--- src/rtl/time_keeper.sv ---
// 24-hour BCD clock with debounced MODE/INC buttons for setting hours and minutes.
// Produces the four display digits, a 1 Hz pulse and a blink flag for the field being set.
module time_keeper #(
  parameter int TICK_DIV     = 100000000,
  parameter int DEBOUNCE_CYC = 1000000
) (
  input  logic       clk,
  input  logic       rst,
  input  logic       btn_mode,
  input  logic       btn_inc,
  output logic [1:0] hour1,
  output logic [3:0] hour0,
  output logic [2:0] min1,
  output logic [3:0] min0,
  output logic       sec_pulse,
  output logic [1:0] set_mode,
  output logic       blink
);

  localparam int PS_W = (TICK_DIV > 1) ? $clog2(TICK_DIV) : 1;
  localparam int DB_W = (DEBOUNCE_CYC > 1) ? $clog2(DEBOUNCE_CYC) : 1;
  localparam logic [PS_W-1:0] PS_LAST = PS_W'(TICK_DIV - 1);
  localparam logic [PS_W-1:0] PS_HALF = PS_W'(TICK_DIV / 2);
  localparam logic [DB_W-1:0] DB_LAST = DB_W'(DEBOUNCE_CYC - 1);

  typedef enum logic [1:0] {
    RUN   = 2'b00,
    SET_H = 2'b01,
    SET_M = 2'b10
  } mode_e;

  // Button index 0 = MODE, 1 = INC
  logic [1:0]           sync1_q, sync1_d;
  logic [1:0]           sync2_q, sync2_d;
  logic [1:0]           db_lvl_q, db_lvl_d;
  logic [1:0]           press_q, press_d;
  logic [1:0][DB_W-1:0] db_cnt_q, db_cnt_d;

  logic [PS_W-1:0] ps_q, ps_d;
  logic [5:0]      sec_q, sec_d;
  logic [1:0]      h1_q, h1_d;
  logic [3:0]      h0_q, h0_d;
  logic [2:0]      m1_q, m1_d;
  logic [3:0]      m0_q, m0_d;
  mode_e           mode_q, mode_d;
  logic            sec_pulse_q, sec_pulse_d;
  logic            blink_q, blink_d;

  logic tick;
  logic mode_press;
  logic inc_press;
  logic min_at_max;
  logic min_step;
  logic hour_step;

  assign tick       = (ps_q == PS_LAST);
  assign mode_press = press_q[0];
  assign inc_press  = press_q[1];
  assign min_at_max = (m1_q == 3'd5) && (m0_q == 4'd9);

  always_comb begin
    sync1_d  = {btn_inc, btn_mode};
    sync2_d  = sync1_q;
    db_lvl_d = db_lvl_q;
    press_d  = '0;
    db_cnt_d = '0;
    for (int unsigned i = 0; i < 2; i++) begin
      if (sync2_q[i] != db_lvl_q[i]) begin
        if (db_cnt_q[i] == DB_LAST) begin
          db_lvl_d[i] = sync2_q[i];
          press_d[i]  = sync2_q[i];
        end else begin
          db_cnt_d[i] = db_cnt_q[i] + 1'b1;
        end
      end
    end
  end

  always_comb begin
    ps_d      = tick ? '0 : ps_q + 1'b1;
    sec_d     = sec_q;
    h1_d      = h1_q;
    h0_d      = h0_q;
    m1_d      = m1_q;
    m0_d      = m0_q;
    mode_d    = mode_q;
    min_step  = 1'b0;
    hour_step = 1'b0;

    // A mode press takes priority over any INC press or tick in the same cycle
    if (mode_press) begin
      case (mode_q)
        RUN:     mode_d = SET_H;
        SET_H:   mode_d = SET_M;
        SET_M: begin
          mode_d = RUN;
          sec_d  = '0;
          ps_d   = '0;
        end
        default: mode_d = RUN;
      endcase
    end else begin
      case (mode_q)
        RUN: begin
          if (tick) begin
            if (sec_q == 6'd59) begin
              sec_d     = '0;
              min_step  = 1'b1;
              hour_step = min_at_max;
            end else begin
              sec_d = sec_q + 1'b1;
            end
          end
        end
        SET_H:   hour_step = inc_press;
        SET_M:   min_step  = inc_press;
        default: mode_d    = RUN;
      endcase
    end

    if (min_step) begin
      if (m0_q == 4'd9) begin
        m0_d = '0;
        m1_d = (m1_q == 3'd5) ? '0 : m1_q + 1'b1;
      end else begin
        m0_d = m0_q + 1'b1;
      end
    end

    if (hour_step) begin
      if ((h1_q == 2'd2) && (h0_q == 4'd3)) begin
        h1_d = '0;
        h0_d = '0;
      end else if (h0_q == 4'd9) begin
        h0_d = '0;
        h1_d = h1_q + 1'b1;
      end else begin
        h0_d = h0_q + 1'b1;
      end
    end

    sec_pulse_d = (ps_d == PS_LAST);
    blink_d     = (mode_d == RUN) || (ps_d < PS_HALF);
  end

  always_ff @(posedge clk) begin
    if (rst) begin
      sync1_q     <= '0;
      sync2_q     <= '0;
      db_lvl_q    <= '0;
      press_q     <= '0;
      db_cnt_q    <= '0;
      ps_q        <= '0;
      sec_q       <= '0;
      h1_q        <= '0;
      h0_q        <= '0;
      m1_q        <= '0;
      m0_q        <= '0;
      mode_q      <= RUN;
      sec_pulse_q <= 1'b0;
      blink_q     <= 1'b1;
    end else begin
      sync1_q     <= sync1_d;
      sync2_q     <= sync2_d;
      db_lvl_q    <= db_lvl_d;
      press_q     <= press_d;
      db_cnt_q    <= db_cnt_d;
      ps_q        <= ps_d;
      sec_q       <= sec_d;
      h1_q        <= h1_d;
      h0_q        <= h0_d;
      m1_q        <= m1_d;
      m0_q        <= m0_d;
      mode_q      <= mode_d;
      sec_pulse_q <= sec_pulse_d;
      blink_q     <= blink_d;
    end
  end

  assign hour1     = h1_q;
  assign hour0     = h0_q;
  assign min1      = m1_q;
  assign min0      = m0_q;
  assign set_mode  = mode_q;
  assign sec_pulse = sec_pulse_q;
  assign blink     = blink_q;

endmodule
--- config.mk ---
export PLATFORM = ihp-sg13g2
export DESIGN_NAME = time_keeper
export DESIGN_NICKNAME = d
export VERILOG_FILES = /design/src/rtl/time_keeper.sv
export SDC_FILE = /design/constraint.sdc
export NUM_CORES = 1
export LEC_CHECK = 0
export ABC_AREA = 1
export BUFFER_PORTS_ARGS = -buffer_cell sg13g2_buf_2
export CORE_MARGIN = 17
export CORE_UTILIZATION = 60
export DETAILED_ROUTE_END_ITERATION = 7
export MAX_ROUTING_LAYER = Metal4
export PLACE_DENSITY = 0.88
export SLEW_MARGIN = 20
export SYNTH_ARGS = -nofsm -noshare
export SYNTH_HDL_FRONTEND = slang
export SYNTH_SLANG_ARGS = --single-unit
--- constraint.sdc ---
create_clock -name clk -period 2.25 [get_ports clk]
set_input_delay 0.3375 -clock clk [delete_from_list [all_inputs] [get_ports clk]]
set_output_delay 0.3375 -clock clk [all_outputs]
set_load 0.01 [all_outputs]
== Word level (Yosys, flattened, before mapping) ==
Index checks and enable logic that the tools add are counted.
Cells by class
  order comparisons: 1
  reduce and logical (&&, ||, !) cells: 18
  eq/ne operators: 15
  add/sub/neg operators: 8
  bitwise logic cells: 4
  multiplexer cells: 25
Operator list (count)
  2-to-1 mux 27 bit: 3
  equality test 27 bit (second input constant): 2
  adder 20 x 1 -> 20 bit (second input constant): 2
  equality test 20 bit (second input constant): 2
  2-to-1 mux 6 bit: 5
  adder 27 x 1 -> 27 bit (second input constant): 1
  less-than comparator 27 x 26 -> 1 bit (second input constant): 1
  OR reduction 3 bit: 5
  2-to-1 mux 4 bit: 3
  adder 4 x 1 -> 4 bit (second input constant): 2
  equality test 4 bit (second input constant): 2
  2-to-1 mux 2 bit: 4
  AND reduction 2 bit: 4
  adder 6 x 1 -> 6 bit (second input constant): 1
  equality test 6 bit (second input constant): 1
  2-to-1 mux 1 bit: 6
  nonzero test 2 bit: 3
  equality test 2 bit (second input constant): 2
  equality test 4 x 2 -> 1 bit (second input constant): 1
  zero test 2 bit: 2
  inverter 1 bit: 4
  one-hot mux 1 bit (2 select lines): 2
  one-hot mux 2 bit (2 select lines): 1
  adder 3 x 1 -> 3 bit (second input constant): 1
  other kinds (9): 11
Word-level totals
  flip-flop bits (word level): 98
  output and inout port bits: 17

== Logic depth before layout (Yosys ltp) ==
Gate-level depths: netlist (run 1).
  depth after elaboration: 7
  gate-level depth with buffers: 27
  depth with buffers taken out: 27

== Worst setup path before layout (run 1) ==
OpenSTA, ideal clock, no wires.
  kind: flip-flop to flip-flop
  start: reg ps_q[1]
  end: reg blink_q, in the netlist blink
  setup time: 117 ps
  path slack: 197 ps
  buffers on the path: 0
  clock period less this slack: 2053 ps
  arrival: 1935 ps
  stages on the path, launching flop included: 17
  cells stage by stage: dfrbpq_1 nand3_1 nor3_2 nand4_1 nor3_2 nand4_1 nor3_2 nand4_1 nor2_2 nand2_2 nor3_2 nand2_2 nand2_1 nor2_2 nand2_1 nand2_1 nand2_2
On the way
  longest elaborated chain between the ends: 6
  elaborated cells on any way between the ends: 7
  those cells by class: 1 x add/sub; 1 x order compare; 1 x eq/ne; 3 x mux; 1 x reduce/logical
RTL lines
  from (decl): line 39  | logic [PS_W-1:0] ps_q, ps_d;
  from (signal assigned): line 168  | ps_q <= ps_d;
  adder 27 x 1 -> 27 bit or equality test 27 bit (tied branches): line 80, 56
  2-to-1 mux 27 bit *: line 80  | ps_d = tick ? '0 : ps_q + 1'b1;
  2-to-1 mux 27 bit: line 92  | case (mode_q)
  2-to-1 mux 27 bit *: line 91  | if (mode_press) begin
  less-than comparator 27 x 26 -> 1 bit *: line 143  | blink_d = (mode_d == RUN) || (ps_d < PS_HALF);
  logical OR 1 bit *: line 143
  to (signal assigned): line 176  | blink_q <= blink_d;
  to (decl): line 47  | logic blink_q, blink_d;
Every way passes the cells marked *; elsewhere a longest branch is shown, timed or not.
A chain may end at the register's enable or synchronous reset.

== Worst setup path in the final report (run 1) ==
  start: reg ps_q[2]
  end: reg blink_q, in the netlist blink
The elaborated chain is that of the path after synthesis.

==> impl_metrics.xml, run 1 <==
<?xml version="1.0" encoding="UTF-8"?>
<metrics>
  <group name="outcome">
    <metric name="run_status" unit="">finished with violations</metric>
    <metric name="violations" unit="">fanout limit</metric>
  </group>
  <group name="routing">
    <metric name="drt-initial-drc-count" unit="">284</metric>
    <metric name="viasPerCell" unit="">5.568</metric>
    <metric name="post_drt_wl_per_cell" unit="um">18.45</metric>
    <metric name="post-route-drc-count" unit="">0</metric>
    <metric name="drt-total-wl" unit="mm">14.15</metric>
    <metric name="drt_pass1_iterations" unit="">5</metric>
    <metric name="detailroute.via_count" unit="">4271</metric>
    <metric name="antenna_left" unit="">0</metric>
  </group>
  <group name="synthesis">
    <metric name="synth.cells.most_frequent" unit="">105 x sg13g2_nor2_1, 98 x sg13g2_dfrbpq_1, 85 x sg13g2_inv_1</metric>
    <metric name="yosysSeqAreaShare" unit="%">54.21</metric>
    <metric name="syn_inst" unit="">592</metric>
    <metric name="synth_top_flop_cell" unit="">sg13g2_dfrbpq_1</metric>
    <metric name="netlist.top_cell.by_area" unit="">sg13g2_dfrbpq_1</metric>
    <metric name="yosysTopAreaCellShare" unit="%">54.21</metric>
    <metric name="synthMostInstantiatedCell" unit="">sg13g2_nor2_1</metric>
    <metric name="netlist_top_cells_area" unit="">sg13g2_dfrbpq_1 54%, sg13g2_nor2_1 8.6%, sg13g2_nor3_1 7.2%</metric>
    <metric name="mappedNetlistArea" unit="sq um">8856</metric>
    <metric name="seq_cells_post_synth" unit="">98</metric>
    <metric name="synth_warnings" unit="">1</metric>
    <metric name="synth_cell_types" unit="">29</metric>
    <metric name="syn-mean-instance-area" unit="sq um">14.96</metric>
  </group>
  <group name="clock_tree">
    <metric name="post_cts_hold_buffers" unit="">0</metric>
    <metric name="cts_max_path_buffers" unit="">2</metric>
    <metric name="cts_inserted_buffers" unit="">17</metric>
    <metric name="clock_sink_count" unit="">98</metric>
    <metric name="cts_tree" unit="">done</metric>
    <metric name="htreeDepth" unit="">4</metric>
    <metric name="cts.reportedPaths.clkPinSlew" unit="ns">0.04</metric>
    <metric name="insertion_delay" unit="ns">0.34</metric>
    <metric name="clockRootBuffer" unit="">sg13g2_buf_4</metric>
  </group>
  <group name="worst_setup_path">
    <metric name="critical-path-top-cell-by-count" unit="">sg13g2_nor3_2</metric>
    <metric name="path_cells" unit="">nand3_1, nor3_2, nand4_1, buf_2, nor3_2, nand4_1, nor3_2, nand4_1, nor2_2, nand2_2, nor3_2, nand2_2, nand2_1, nor2_2, nand2_1, nand2_1, nand2_2</metric>
    <metric name="launching_element_type_of_the_critical_path" unit="">register</metric>
    <metric name="path_max_fanout" unit="">4</metric>
    <metric name="timing.setup.critical_path_class" unit="">register to register</metric>
    <metric name="cpPeakStageDelay" unit="ns">0.20</metric>
    <metric name="reg2reg_launch_point" unit="">ps_q[2]</metric>
    <metric name="timing.critical_path.arrival" unit="ns">2.36</metric>
    <metric name="worstSetupEndpointType" unit="">register</metric>
    <metric name="setup_slack_of_the_most_critical_reg_to_reg_path" unit="ns">0.11</metric>
    <metric name="r2r.worst_path.cells" unit="">17</metric>
    <metric name="timing.critical_path.slowest_stage_cell" unit="">sg13g2_dfrbpq_2</metric>
    <metric name="worstReg2RegEnd" unit="">blink</metric>
    <metric name="critical_path_rt" unit="ns">2.47</metric>
  </group>
  <group name="floorplan">
    <metric name="top_level_ports" unit="">21</metric>
    <metric name="placeableCoreArea" unit="sq um">14170</metric>
    <metric name="die_height" unit="um">155.5</metric>
    <metric name="number_of_placement_rows" unit="">31</metric>
    <metric name="tap-cell-count" unit="">0</metric>
    <metric name="overall_die_area" unit="sq um">24180</metric>
    <metric name="initial_utilization" unit="%">62.48</metric>
    <metric name="die_w" unit="um">155.5</metric>
  </group>
  <group name="place">
    <metric name="placement_stage_worst_setup_slack" unit="ns">-0.1066</metric>
    <metric name="detailed_place_hpwl" unit="mm">10.61</metric>
    <metric name="io_buffers" unit="">20</metric>
    <metric name="post_dp_cell_area" unit="sq um">9800</metric>
    <metric name="gpl.final_weighted_congestion" unit="">0.5967</metric>
  </group>
  <group name="finish">
    <metric name="antenna-diode-count" unit="">0</metric>
    <metric name="flow.area_growth_from_synthesis" unit="%">18.75</metric>
    <metric name="nets" unit="">759</metric>
    <metric name="post-route-cell-area" unit="sq um">10520</metric>
    <metric name="multiInputGateArea" unit="sq um">3589</metric>
    <metric name="final.fill_count" unit="">611</metric>
    <metric name="final-seq-area" unit="sq um">4806</metric>
    <metric name="post_route_cells_drive_above_1_share" unit="%">11.99</metric>
  </group>
  <group name="global_route">
    <metric name="grt_first_pass_wirelength" unit="mm">23.48</metric>
    <metric name="globalRouteOverflowTotal" unit="">0</metric>
    <metric name="grt_total_usage" unit="%">11.30</metric>
    <metric name="pin_count_of_the_biggest_net_entering_global_routing" unit="">17</metric>
    <metric name="number_of_antenna_violations_at_the_first_check_in_global_routing" unit="">0</metric>
    <metric name="number_of_global_route_vias_before_repair" unit="">4094</metric>
  </group>
  <group name="timing">
    <metric name="finalClockSkew" unit="ns">0.002725</metric>
    <metric name="clock.fmax" unit="MHz">467.0</metric>
    <metric name="drv_slew" unit="">0</metric>
    <metric name="period_minus_slack" unit="ns">2.141</metric>
    <metric name="fanout_violations" unit="">1</metric>
    <metric name="timing.final.ws_setup" unit="ns">0.1089</metric>
    <metric name="final_hold_viol_count" unit="">0</metric>
    <metric name="setup-violations-final" unit="">0</metric>
    <metric name="unrepaired_setup_endpoints_after_global_routing" unit="">yes</metric>
    <metric name="timing.final.crit_share" unit="%">95.16</metric>
    <metric name="slew-limit-headroom" unit="%">88.13</metric>
    <metric name="worst_pin_slew" unit="ns">0.2975</metric>
  </group>
  <group name="pwr">
    <metric name="power-per-cell-area" unit="nW/um^2">323.7</metric>
    <metric name="static-leakage-power" unit="nW">281.7</metric>
    <metric name="irDropWorstVdd" unit="V">0.009223</metric>
  </group>
  <group name="min_path">
    <metric name="worstHoldPathCells" unit="">2</metric>
    <metric name="worst_hold_path_type" unit="">primary input to register</metric>
    <metric name="min-delay-start" unit="">btn_inc</metric>
    <metric name="whs_endpoint" unit="">sync1_q[1]</metric>
  </group>
  <group name="run">
    <metric name="cap_viol_max_count" unit="">0</metric>
  </group>
</metrics>
## power breakdown
group	switching [W]	total (W)	internal [W]
Sequential	0.00000340	0.00236	0.00236
Combinational	0.0000396	0.0000485	0.00000885
Clock	0.000436	0.000992	0.000555
Total	0.000479	0.00340	0.00292
## layer usage
metal | track usage [%] | routed length (um) | vias to the layer above
Metal1 | - | - | 2230
Metal2 | 22.58 | 8069 | 1895
Metal3 | 11.15 | 5331 | 146
Metal4 | 0.2264 | 751 | 0
Metal5 | - | 0 | -
## state kept, by name, summed over array words and instances (netlist names), 3 cells and up
name,flops
hour0,4
min0,4
db_cnt_q,40
sec_q,6
ps_q,27
min1,3
## repair_timing
action	4_1_cts	5_1_grt
setup buffers	0	17
pin swaps	0	5
hold endpoints to repair	0	0
resized for setup	4	31
setup endpoints to repair	2	19
gates cloned	0	0
## layout by cell type (no fill, tap or decap)
cell / n
sg13g2_nand2b_1: 8
sg13g2_buf_4: 1
sg13g2_buf_1: 35
sg13g2_nand2_1: 61
sg13g2_nor3_1: 67
sg13g2_nor2_2: 8
sg13g2_buf_2: 23
sg13g2_nor2b_2: 8
sg13g2_nand4_1: 15
sg13g2_a221oi_1: 2
sg13g2_nor2b_1: 14
sg13g2_tiehi: 98
sg13g2_nand2_2: 17
sg13g2_xor2_1: 1
sg13g2_nor2_1: 102
sg13g2_nor4_1: 9
sg13g2_inv_2: 6
sg13g2_buf_8: 16
sg13g2_or3_1: 1
sg13g2_a22oi_1: 1
sg13g2_a21oi_2: 1
sg13g2_xnor2_1: 10
sg13g2_and3_1: 4
sg13g2_nor3_2: 8
sg13g2_o21ai_1: 16
sg13g2_dfrbpq_2: 3
sg13g2_nand2b_2: 1
sg13g2_nand3b_1: 4
sg13g2_inv_1: 94
sg13g2_nand3_1: 18
sg13g2_and2_1: 3
sg13g2_dfrbpq_1: 95
sg13g2_a21oi_1: 17
## cells by family (layout without fill, tap and decap cells)
kind of cell / count (synthesis) / count (layout) / synth area share, %
other: 1 / 98 / 0.08195
XOR/XNOR: 11 / 11 / 1.803
flip-flops: 98 / 98 / 54.21
AO/OA/AOI/OAI: 37 / 37 / 3.933
buffers and inverters: 97 / 175 / 6.372
AND/OR/NAND/NOR: 348 / 348 / 33.60
## how the worst max path moves through the flow
stage / startpoint / to / cells after the start
after floorplan: ps_q[1] / blink / 16
after global placement: db_cnt_q[20] / db_cnt_q[38] / 24
after detailed placement: db_cnt_q[0] / db_cnt_q[19] / 27
final: ps_q[2] / blink / 17
after CTS: db_cnt_q[0] / db_cnt_q[19] / 27
after global routing: ps_q[0] / blink / 17
## worst max-delay path: cells and delay by family (launching register included)
kind	cells	cell delay, ns
buffers and inverters	1	0.11
and+or+nand+nor	16	1.71
DFF	1	0.20
## area by class of cell
cell class / instances / share of cell area [%]
Multi-Input combinational cell: 396 / 34.13
Sequential cell: 98 / 45.70
Inverter: 86 / 4.555
Clock buffer: 17 / 3.727
Timing Repair Buffer: 58 / 4.400
Tie cell: 98 / 6.763
Clock inverter: 14 / 0.7246
## metrics by stage
stage / util (%) / total power (W) / hold WS, ns / cells / TNS, ns
final: 74.19 / 0.003404 / 0.1484 / 767 / 0
after global routing: 74.19 / 0.003495 / 0.1130 / 767 / -0.1838
after global placement: 69.14 / 0.002432 / 0.2521 / 719 / 0
after detailed placement: 69.14 / 0.002433 / 0.2512 / 719 / -0.1459
after floorplan: - / 0.002422 / 0.2456 / 689 / 0
after CTS: 72.54 / 0.003416 / 0.1354 / 750 / 0
Note: power is estimated with default switching activity, not from simulation.
==> inputs of run 2 (changes only) <==
- CELL_PAD_IN_SITES_DETAIL_PLACEMENT: not set -> 1
- CELL_PAD_IN_SITES_GLOBAL_PLACEMENT: not set -> 1
- CORE_UTILIZATION: 60 -> 48
==> run 2 against run 1 <==
Against the previous run: the run still ends with fanout limit unresolved; maximum frequency rose by 1.3%; global-route usage fell by 0.45 points; cell count rose by 1.6%; sequential power barely moved; sequential share of layout area fell by 0.62 points; via count fell by 2.4%; count of clock-buffer cells in the layout did not move; worst hold slack barely moved; critical endpoint is now sec_pulse; largest power group unchanged.
==> impl_metrics.xml, run 2 (synthesized netlist as in run 1, its figures left out) <==
<?xml version="1.0" encoding="UTF-8"?>
<metrics>
  <group name="routing">
    <metric name="post-route-drc-count" unit="">0</metric>
    <metric name="drt-initial-drc-count" unit="">218</metric>
    <metric name="drt_pass1_iterations" unit="">4</metric>
    <metric name="viasPerCell" unit="">5.352</metric>
    <metric name="antenna_left" unit="">0</metric>
    <metric name="drt-total-wl" unit="mm">16.48</metric>
    <metric name="post_drt_wl_per_cell" unit="um">21.16</metric>
    <metric name="detailroute.via_count" unit="">4169</metric>
  </group>
  <group name="clock_tree">
    <metric name="clockRootBuffer" unit="">sg13g2_buf_4</metric>
    <metric name="cts_tree" unit="">done</metric>
    <metric name="post_cts_hold_buffers" unit="">0</metric>
    <metric name="htreeDepth" unit="">4</metric>
    <metric name="cts_inserted_buffers" unit="">17</metric>
    <metric name="cts_max_path_buffers" unit="">2</metric>
    <metric name="insertion_delay" unit="ns">0.34</metric>
    <metric name="clock_sink_count" unit="">98</metric>
    <metric name="cts.reportedPaths.clkPinSlew" unit="ns">0.04</metric>
  </group>
  <group name="place">
    <metric name="gpl.final_weighted_congestion" unit="">0.5589</metric>
    <metric name="detailed_place_hpwl" unit="mm">12.23</metric>
    <metric name="placed_cells" unit="">723</metric>
    <metric name="io_buffers" unit="">20</metric>
  </group>
  <group name="worst_setup_path">
    <metric name="worstSetupEndpointType" unit="">register</metric>
    <metric name="path_cells" unit="">nand3_1, buf_4, nor3_2, nand4_1, buf_2, nor3_2, nand4_1, nor3_2, nand4_1, nor2_2, nand2_2, nor3_2, nand2_2, nand2_2, buf_1, nand2_1, nor3_2</metric>
    <metric name="critical-path-top-cell-by-count" unit="">sg13g2_nor3_2</metric>
    <metric name="critical_path_rt" unit="ns">2.47</metric>
    <metric name="worst-path-stages" unit="">17</metric>
    <metric name="cpPeakStageDelay" unit="ns">0.21</metric>
    <metric name="timing.critical_path.arrival" unit="ns">2.33</metric>
    <metric name="timing.setup.critical_path_class" unit="">register to register</metric>
    <metric name="launching_element_type_of_the_critical_path" unit="">register</metric>
    <metric name="path_max_fanout" unit="">4</metric>
    <metric name="timing.critical_path.slowest_stage_cell" unit="">sg13g2_dfrbpq_2</metric>
    <metric name="r2r.worst_path.cells" unit="">17</metric>
    <metric name="critical_path_buf_inv_count" unit="">3</metric>
    <metric name="kind_of_cell_with_the_highest_combined_delay_on_the_critical_path" unit="">simple AND/OR/NAND/NOR gates</metric>
  </group>
  <group name="finish">
    <metric name="flow.area_growth_from_synthesis" unit="%">20.43</metric>
    <metric name="post_route_cells_drive_above_1_share" unit="%">13.61</metric>
    <metric name="layoutNonFillerInstCount" unit="">779</metric>
    <metric name="antenna-diode-count" unit="">0</metric>
    <metric name="nets" unit="">771</metric>
    <metric name="largestRegisters" unit="">db_cnt_q x40, ps_q x27, sec_q x6</metric>
    <metric name="layout_common_cells" unit="">102 x sg13g2_nor2_1, 98 x sg13g2_tiehi, 94 x sg13g2_dfrbpq_1</metric>
    <metric name="final_common_cell" unit="">sg13g2_nor2_1</metric>
    <metric name="top_register" unit="">db_cnt_q</metric>
    <metric name="largest_register_ffs" unit="">40</metric>
  </group>
  <group name="global_route">
    <metric name="number_of_global_route_vias_before_repair" unit="">4326</metric>
    <metric name="gr-usage-metal3" unit="%">10.27</metric>
    <metric name="global_routing_usage_on_metal2" unit="%">22.48</metric>
    <metric name="gr-usage-metal4" unit="%">0</metric>
    <metric name="most_used_layer_global_route" unit="">Metal2</metric>
    <metric name="grt_total_usage" unit="%">10.86</metric>
    <metric name="grt_first_pass_wirelength" unit="mm">26.53</metric>
    <metric name="number_of_antenna_violations_at_the_first_check_in_global_routing" unit="">0</metric>
    <metric name="globalRouteOverflowTotal" unit="">0</metric>
    <metric name="pin_count_of_the_biggest_net_entering_global_routing" unit="">17</metric>
  </group>
  <group name="run">
    <metric name="cap_viol_max_count" unit="">0</metric>
  </group>
  <group name="timing">
    <metric name="timing.final.crit_share" unit="%">93.97</metric>
    <metric name="slew-limit-headroom" unit="%">76.32</metric>
    <metric name="clock.fmax" unit="MHz">473.0</metric>
    <metric name="worst_pin_slew" unit="ns">0.5938</metric>
    <metric name="final_hold_viol_count" unit="">0</metric>
    <metric name="period_minus_slack" unit="ns">2.114</metric>
    <metric name="fanout_violations" unit="">1</metric>
    <metric name="setup-violations-final" unit="">0</metric>
    <metric name="finalClockSkew" unit="ns">0.002349</metric>
    <metric name="drv_slew" unit="">0</metric>
    <metric name="unrepaired_setup_endpoints_after_global_routing" unit="">yes</metric>
  </group>
  <group name="pwr">
    <metric name="irDropWorstVdd" unit="V">0.004345</metric>
    <metric name="power" unit="W">0.003416</metric>
    <metric name="static-leakage-power" unit="nW">401.0</metric>
    <metric name="power-per-cell-area" unit="nW/um^2">320.3</metric>
  </group>
  <group name="floorplan">
    <metric name="tap-cell-count" unit="">0</metric>
    <metric name="die_height" unit="um">169.8</metric>
    <metric name="die_w" unit="um">169.8</metric>
    <metric name="overall_die_area" unit="sq um">28840</metric>
    <metric name="number_of_placement_rows" unit="">35</metric>
    <metric name="initial_utilization" unit="%">49.45</metric>
    <metric name="top_level_ports" unit="">21</metric>
    <metric name="placeableCoreArea" unit="sq um">17910</metric>
  </group>
  <group name="outcome">
    <metric name="violations" unit="">fanout limit</metric>
    <metric name="run_status" unit="">finished with violations</metric>
  </group>
  <group name="min_path">
    <metric name="worst_hold_path_type" unit="">primary input to register</metric>
    <metric name="worstHoldPathCells" unit="">2</metric>
  </group>
</metrics>
run 2: cell count changes in the layout (fill, tap and decap cells not counted), sizes merged:
cell  change
buf      +12
run 2: through the flow:
stage / setup WS (ns) / util [%] / setup TNS (ns) / hold slack (ns) / area (sq um)
global route: -0.09826 / 59.55 / -0.2433 / 0.1137 / 10670
CTS: 0.01058 / 58.14 / 0 / 0.1350 / 10410
floorplan: 0.1975 / - / 0 / 0.2456 / 9560
finish: 0.1357 / 59.55 / 0 / 0.1485 / 10670
detailed placement: -0.1501 / 54.88 / -0.3643 / 0.2512 / 9829
global placement: 0.1231 / 54.88 / 0 / 0.2499 / 9829
run 2: routing by layer:
layer | part of all wire (%) | wire length [um]
Metal5 | 0 | 0
Metal4 | 1.5 | 252
Metal3 | 35 | 5817
Metal2 | 63 | 10410
run 2: path summary, 6_finish.rpt:
path	start	end	slack (ns)
worst max-delay path	ps_q[0]	sec_pulse	0.14
worst min-delay path	btn_inc	sync1_q[1]	0.15
worst max register to register	ps_q[0]	sec_pulse	0.14
worst min register to register	sync1_q[1]	sync2_q[1]	0.26
run 2: final cells by class:
cell class | instances | area [sq um]
fill | 1271 | 7243
sequential | 98 | 4808
multi-input combinational | 396 | 3636
tie | 98 | 711.2
timing repair buffer | 70 | 555.2
inverter | 86 | 486.3
clock buffer | 17 | 391.9
clock inverter | 14 | 76.20
run 2: power breakdown:
| group | total (W) | switching [W] | internal [W] |
|---|---|---|---|
| Sequential | 0.00236 | 0.00000402 | 0.00236 |
| Clock | 0.00100 | 0.000445 | 0.000556 |
| Combinational | 0.0000503 | 0.0000407 | 0.00000954 |
| Total | 0.00342 | 0.000490 | 0.00293 |
run 2: repair_timing:
action | CTS | global route
setup buffers | 10 | 16
resized for setup | 12 | 37
pin swaps | 2 | 13
endpoints found under the setup margin | 7 | 14
==> inputs of run 3 (changes only) <==
- CORE_UTILIZATION: 48 -> 44
- PLACE_DENSITY: 0.88 -> 0.85
- clock period: 2.25 -> 1.85 ns (I/O delays scaled with it)
==> run 3 against run 2 <==
Against the previous run: the run ends with fanout limit, setup timing unresolved; maximum frequency fell by 3.7%; global-route usage up 2.5 points; non-clock buffer count increased by 125; critical path depth up 1; worst hold slack worse by 0.016 ns; register-to-register slack worse by 0.48 ns; wire length up 38%; die area rose by 7.2%; clock power increased by 100%; largest cell class unchanged.
==> impl_metrics.xml, run 3 (synthesized netlist as in run 1, its figures left out) <==
<?xml version="1.0" encoding="UTF-8"?>
<metrics>
  <group name="pwr">
    <metric name="clock_power_share" unit="%">40.5</metric>
    <metric name="cell_internal_pwr" unit="W">0.004207</metric>
    <metric name="power_switching_share" unit="%">15.25</metric>
    <metric name="static-leakage-power" unit="nW">418.5</metric>
    <metric name="sequentialPowerShare" unit="%">58.0</metric>
    <metric name="power-per-cell-area" unit="nW/um^2">406.6</metric>
    <metric name="p_comb_share" unit="%">1.4</metric>
    <metric name="switching_power" unit="W">0.0007570</metric>
    <metric name="irDropWorstVdd" unit="V">0.01582</metric>
  </group>
  <group name="worst_setup_path">
    <metric name="reg2reg_launch_point" unit="">ps_q[3]</metric>
    <metric name="path_max_fanout" unit="">3</metric>
    <metric name="worstSetupEndpointType" unit="">register</metric>
    <metric name="timing.critical_path.arrival" unit="ns">2.37</metric>
    <metric name="setup_slack_of_the_most_critical_reg_to_reg_path" unit="ns">-0.34</metric>
    <metric name="path_cells" unit="">inv_1, buf_2, nor3_2, nand4_1, buf_2, nor3_2, nand4_1, nor3_2, nand4_1, nor2_2, buf_1, nand2_1, nand2b_1, nand2_2, nor2_2, nor2b_2, nand2b_1, nor3_2</metric>
    <metric name="critical_path_rt" unit="ns">2.02</metric>
    <metric name="critPathLaunch" unit="">ps_q[3]</metric>
    <metric name="critical-path-top-cell-by-count" unit="">sg13g2_nor3_2</metric>
    <metric name="timing.critical_path.slowest_stage_cell" unit="">sg13g2_nand4_1</metric>
    <metric name="cpPeakStageDelay" unit="ns">0.20</metric>
    <metric name="worstReg2RegEnd" unit="">sec_pulse</metric>
    <metric name="timing.setup.critical_path_class" unit="">register to register</metric>
    <metric name="critical_path.endpoint" unit="">sec_pulse</metric>
    <metric name="r2r.worst_path.cells" unit="">18</metric>
    <metric name="launching_element_type_of_the_critical_path" unit="">register</metric>
  </group>
  <group name="finish">
    <metric name="final_util" unit="%">61.87</metric>
    <metric name="layout_common_cells" unit="">153 x sg13g2_buf_1, 98 x sg13g2_tiehi, 94 x sg13g2_nor2_1</metric>
    <metric name="multiInputGateArea" unit="sq um">3819</metric>
    <metric name="largest_register_ffs" unit="">40</metric>
    <metric name="nets" unit="">896</metric>
    <metric name="top_register" unit="">db_cnt_q</metric>
    <metric name="final_common_cell" unit="">sg13g2_buf_1</metric>
    <metric name="largestRegisters" unit="">db_cnt_q x40, ps_q x27, sec_q x6</metric>
    <metric name="final.fill_count" unit="">1392</metric>
    <metric name="antenna-diode-count" unit="">0</metric>
    <metric name="flow.area_growth_from_synthesis" unit="%">37.88</metric>
    <metric name="post_route_cells_drive_above_1_share" unit="%">19.69</metric>
    <metric name="final-seq-area" unit="sq um">4812</metric>
  </group>
  <group name="global_route">
    <metric name="number_of_global_route_vias_before_repair" unit="">5122</metric>
    <metric name="grt_total_usage" unit="%">13.32</metric>
    <metric name="pin_count_of_the_biggest_net_entering_global_routing" unit="">17</metric>
    <metric name="grt_first_pass_wirelength" unit="mm">34.30</metric>
    <metric name="number_of_antenna_violations_at_the_first_check_in_global_routing" unit="">0</metric>
    <metric name="globalRouteOverflowTotal" unit="">0</metric>
  </group>
  <group name="routing">
    <metric name="metal3_length" unit="mm">7.733</metric>
    <metric name="drt_pass1_iterations" unit="">4</metric>
    <metric name="viasPerCell" unit="">5.659</metric>
    <metric name="antenna_left" unit="">0</metric>
    <metric name="detailroute.via_count" unit="">5116</metric>
    <metric name="metal4WireLength" unit="mm">1.222</metric>
    <metric name="routedLengthmetal2" unit="mm">13.79</metric>
    <metric name="post_drt_wl_per_cell" unit="um">25.16</metric>
    <metric name="drt-total-wl" unit="mm">22.75</metric>
    <metric name="top_signal_layer_used" unit="">Metal4</metric>
    <metric name="post-route-drc-count" unit="">0</metric>
    <metric name="drt-initial-drc-count" unit="">272</metric>
  </group>
  <group name="timing">
    <metric name="slew-limit-headroom" unit="%">87.73</metric>
    <metric name="setup-violations-final" unit="">15</metric>
    <metric name="unrepaired_setup_endpoints_after_global_routing" unit="">yes</metric>
    <metric name="timing.final.crit_share" unit="%">118.6</metric>
    <metric name="drv_slew" unit="">0</metric>
    <metric name="clock.fmax" unit="MHz">455.6</metric>
    <metric name="fanout_violations" unit="">1</metric>
    <metric name="period_minus_slack" unit="ns">2.195</metric>
    <metric name="finalClockSkew" unit="ns">0.006965</metric>
    <metric name="worst_pin_slew" unit="ns">0.3076</metric>
    <metric name="final_hold_viol_count" unit="">0</metric>
    <metric name="timing.final.ws_setup" unit="ns">-0.3448</metric>
  </group>
  <group name="clock_tree">
    <metric name="cts.reportedPaths.clkPinSlew" unit="ns">0.03</metric>
    <metric name="cts_max_path_buffers" unit="">2</metric>
    <metric name="cts_inserted_buffers" unit="">17</metric>
    <metric name="htreeDepth" unit="">4</metric>
    <metric name="post_cts_hold_buffers" unit="">0</metric>
    <metric name="insertion_delay" unit="ns">0.30</metric>
    <metric name="clock_sink_count" unit="">98</metric>
    <metric name="cts_tree" unit="">done</metric>
    <metric name="clockRootBuffer" unit="">sg13g2_buf_8</metric>
  </group>
  <group name="run">
    <metric name="cap_viol_max_count" unit="">0</metric>
  </group>
  <group name="min_path">
    <metric name="worst_hold_path_type" unit="">primary input to register</metric>
    <metric name="worstHoldPathCells" unit="">2</metric>
  </group>
  <group name="floorplan">
    <metric name="die_w" unit="um">175.9</metric>
    <metric name="number_of_placement_rows" unit="">37</metric>
    <metric name="tap-cell-count" unit="">0</metric>
    <metric name="overall_die_area" unit="sq um">30930</metric>
    <metric name="initial_utilization" unit="%">44.87</metric>
    <metric name="die_height" unit="um">175.9</metric>
    <metric name="top_level_ports" unit="">21</metric>
    <metric name="placeableCoreArea" unit="sq um">19740</metric>
  </group>
  <group name="outcome">
    <metric name="violations" unit="">fanout limit, setup timing</metric>
    <metric name="run_status" unit="">finished with violations</metric>
  </group>
  <group name="place">
    <metric name="io_buffers" unit="">20</metric>
    <metric name="gpl.final_weighted_congestion" unit="">0.5519</metric>
    <metric name="placement_stage_worst_setup_slack" unit="ns">-0.1843</metric>
    <metric name="detailed_place_hpwl" unit="mm">13.04</metric>
  </group>
</metrics>
## run 3: worst min-delay path by stage
stage	from	end	slack [ns]
2_1_floorplan	db_cnt_q[0]	db_cnt_q[0]	0.25
3_3_place_gp	sync1_q[1]	sync2_q[1]	0.25
3_5_place_dp	sync1_q[0]	sync2_q[0]	0.26
4_1_cts	btn_inc	sync1_q[1]	0.12
5_1_grt	btn_inc	sync1_q[1]	0.11
6_report	btn_inc	sync1_q[1]	0.13
## run 3: what timing repair did
action                     4_1_cts  5_1_grt
gates resized for setup         38       74
pin swaps                       12       16
setup endpoints to repair       19       40
setup buffers                   54       49
## run 3: power by group through the flow
stage | Clock [W] | Combinational, W | Sequential, W
final | 0.00201 | 0.0000718 | 0.00288
after global routing | 0.00213 | 0.0000807 | 0.00288
after CTS | 0.00201 | 0.0000611 | 0.00288
after detailed placement | 0 | 0.0000592 | 0.00291
after global placement | 0 | 0.0000575 | 0.00291
after floorplan | 0 | 0.0000418 | 0.00291
## run 3: layer usage
layer   up-vias  track usage, %
Metal5        -               -
Metal4        0          0.3656
Metal3      181           11.94
Metal2     2425           28.08
Metal1     2510               -
## run 3: cell type report
type / instances / area share (%)
Sequential cell: 98 / 39.41
Multi-Input combinational cell: 396 / 31.28
Timing Repair Buffer: 195 / 12.45
Clock buffer: 17 / 6.137
Tie cell: 98 / 5.825
Inverter: 86 / 4.279
Clock inverter: 14 / 0.6241
## run 3: per-stage QoR
stage	TNS, ns	cells	instance area, sq um	hold WS (ns)	total power (W)
global placement	-0.01280	790	10350	0.2475	0.002963
global route	-6.048	904	12210	0.1074	0.005086
CTS	-0.2552	875	11700	0.1153	0.004953
detailed placement	-0.9983	790	10350	0.2556	0.002965
finish	-2.758	904	12210	0.1321	0.004965
floorplan	-0.6338	689	9595	0.2456	0.002947
## run 3: critical path: cells and delay by family, from the launching register on
family,cells,cell delay (ns)
simple gates,14,1.48
buf+inv,4,0.39
flops,1,0.19
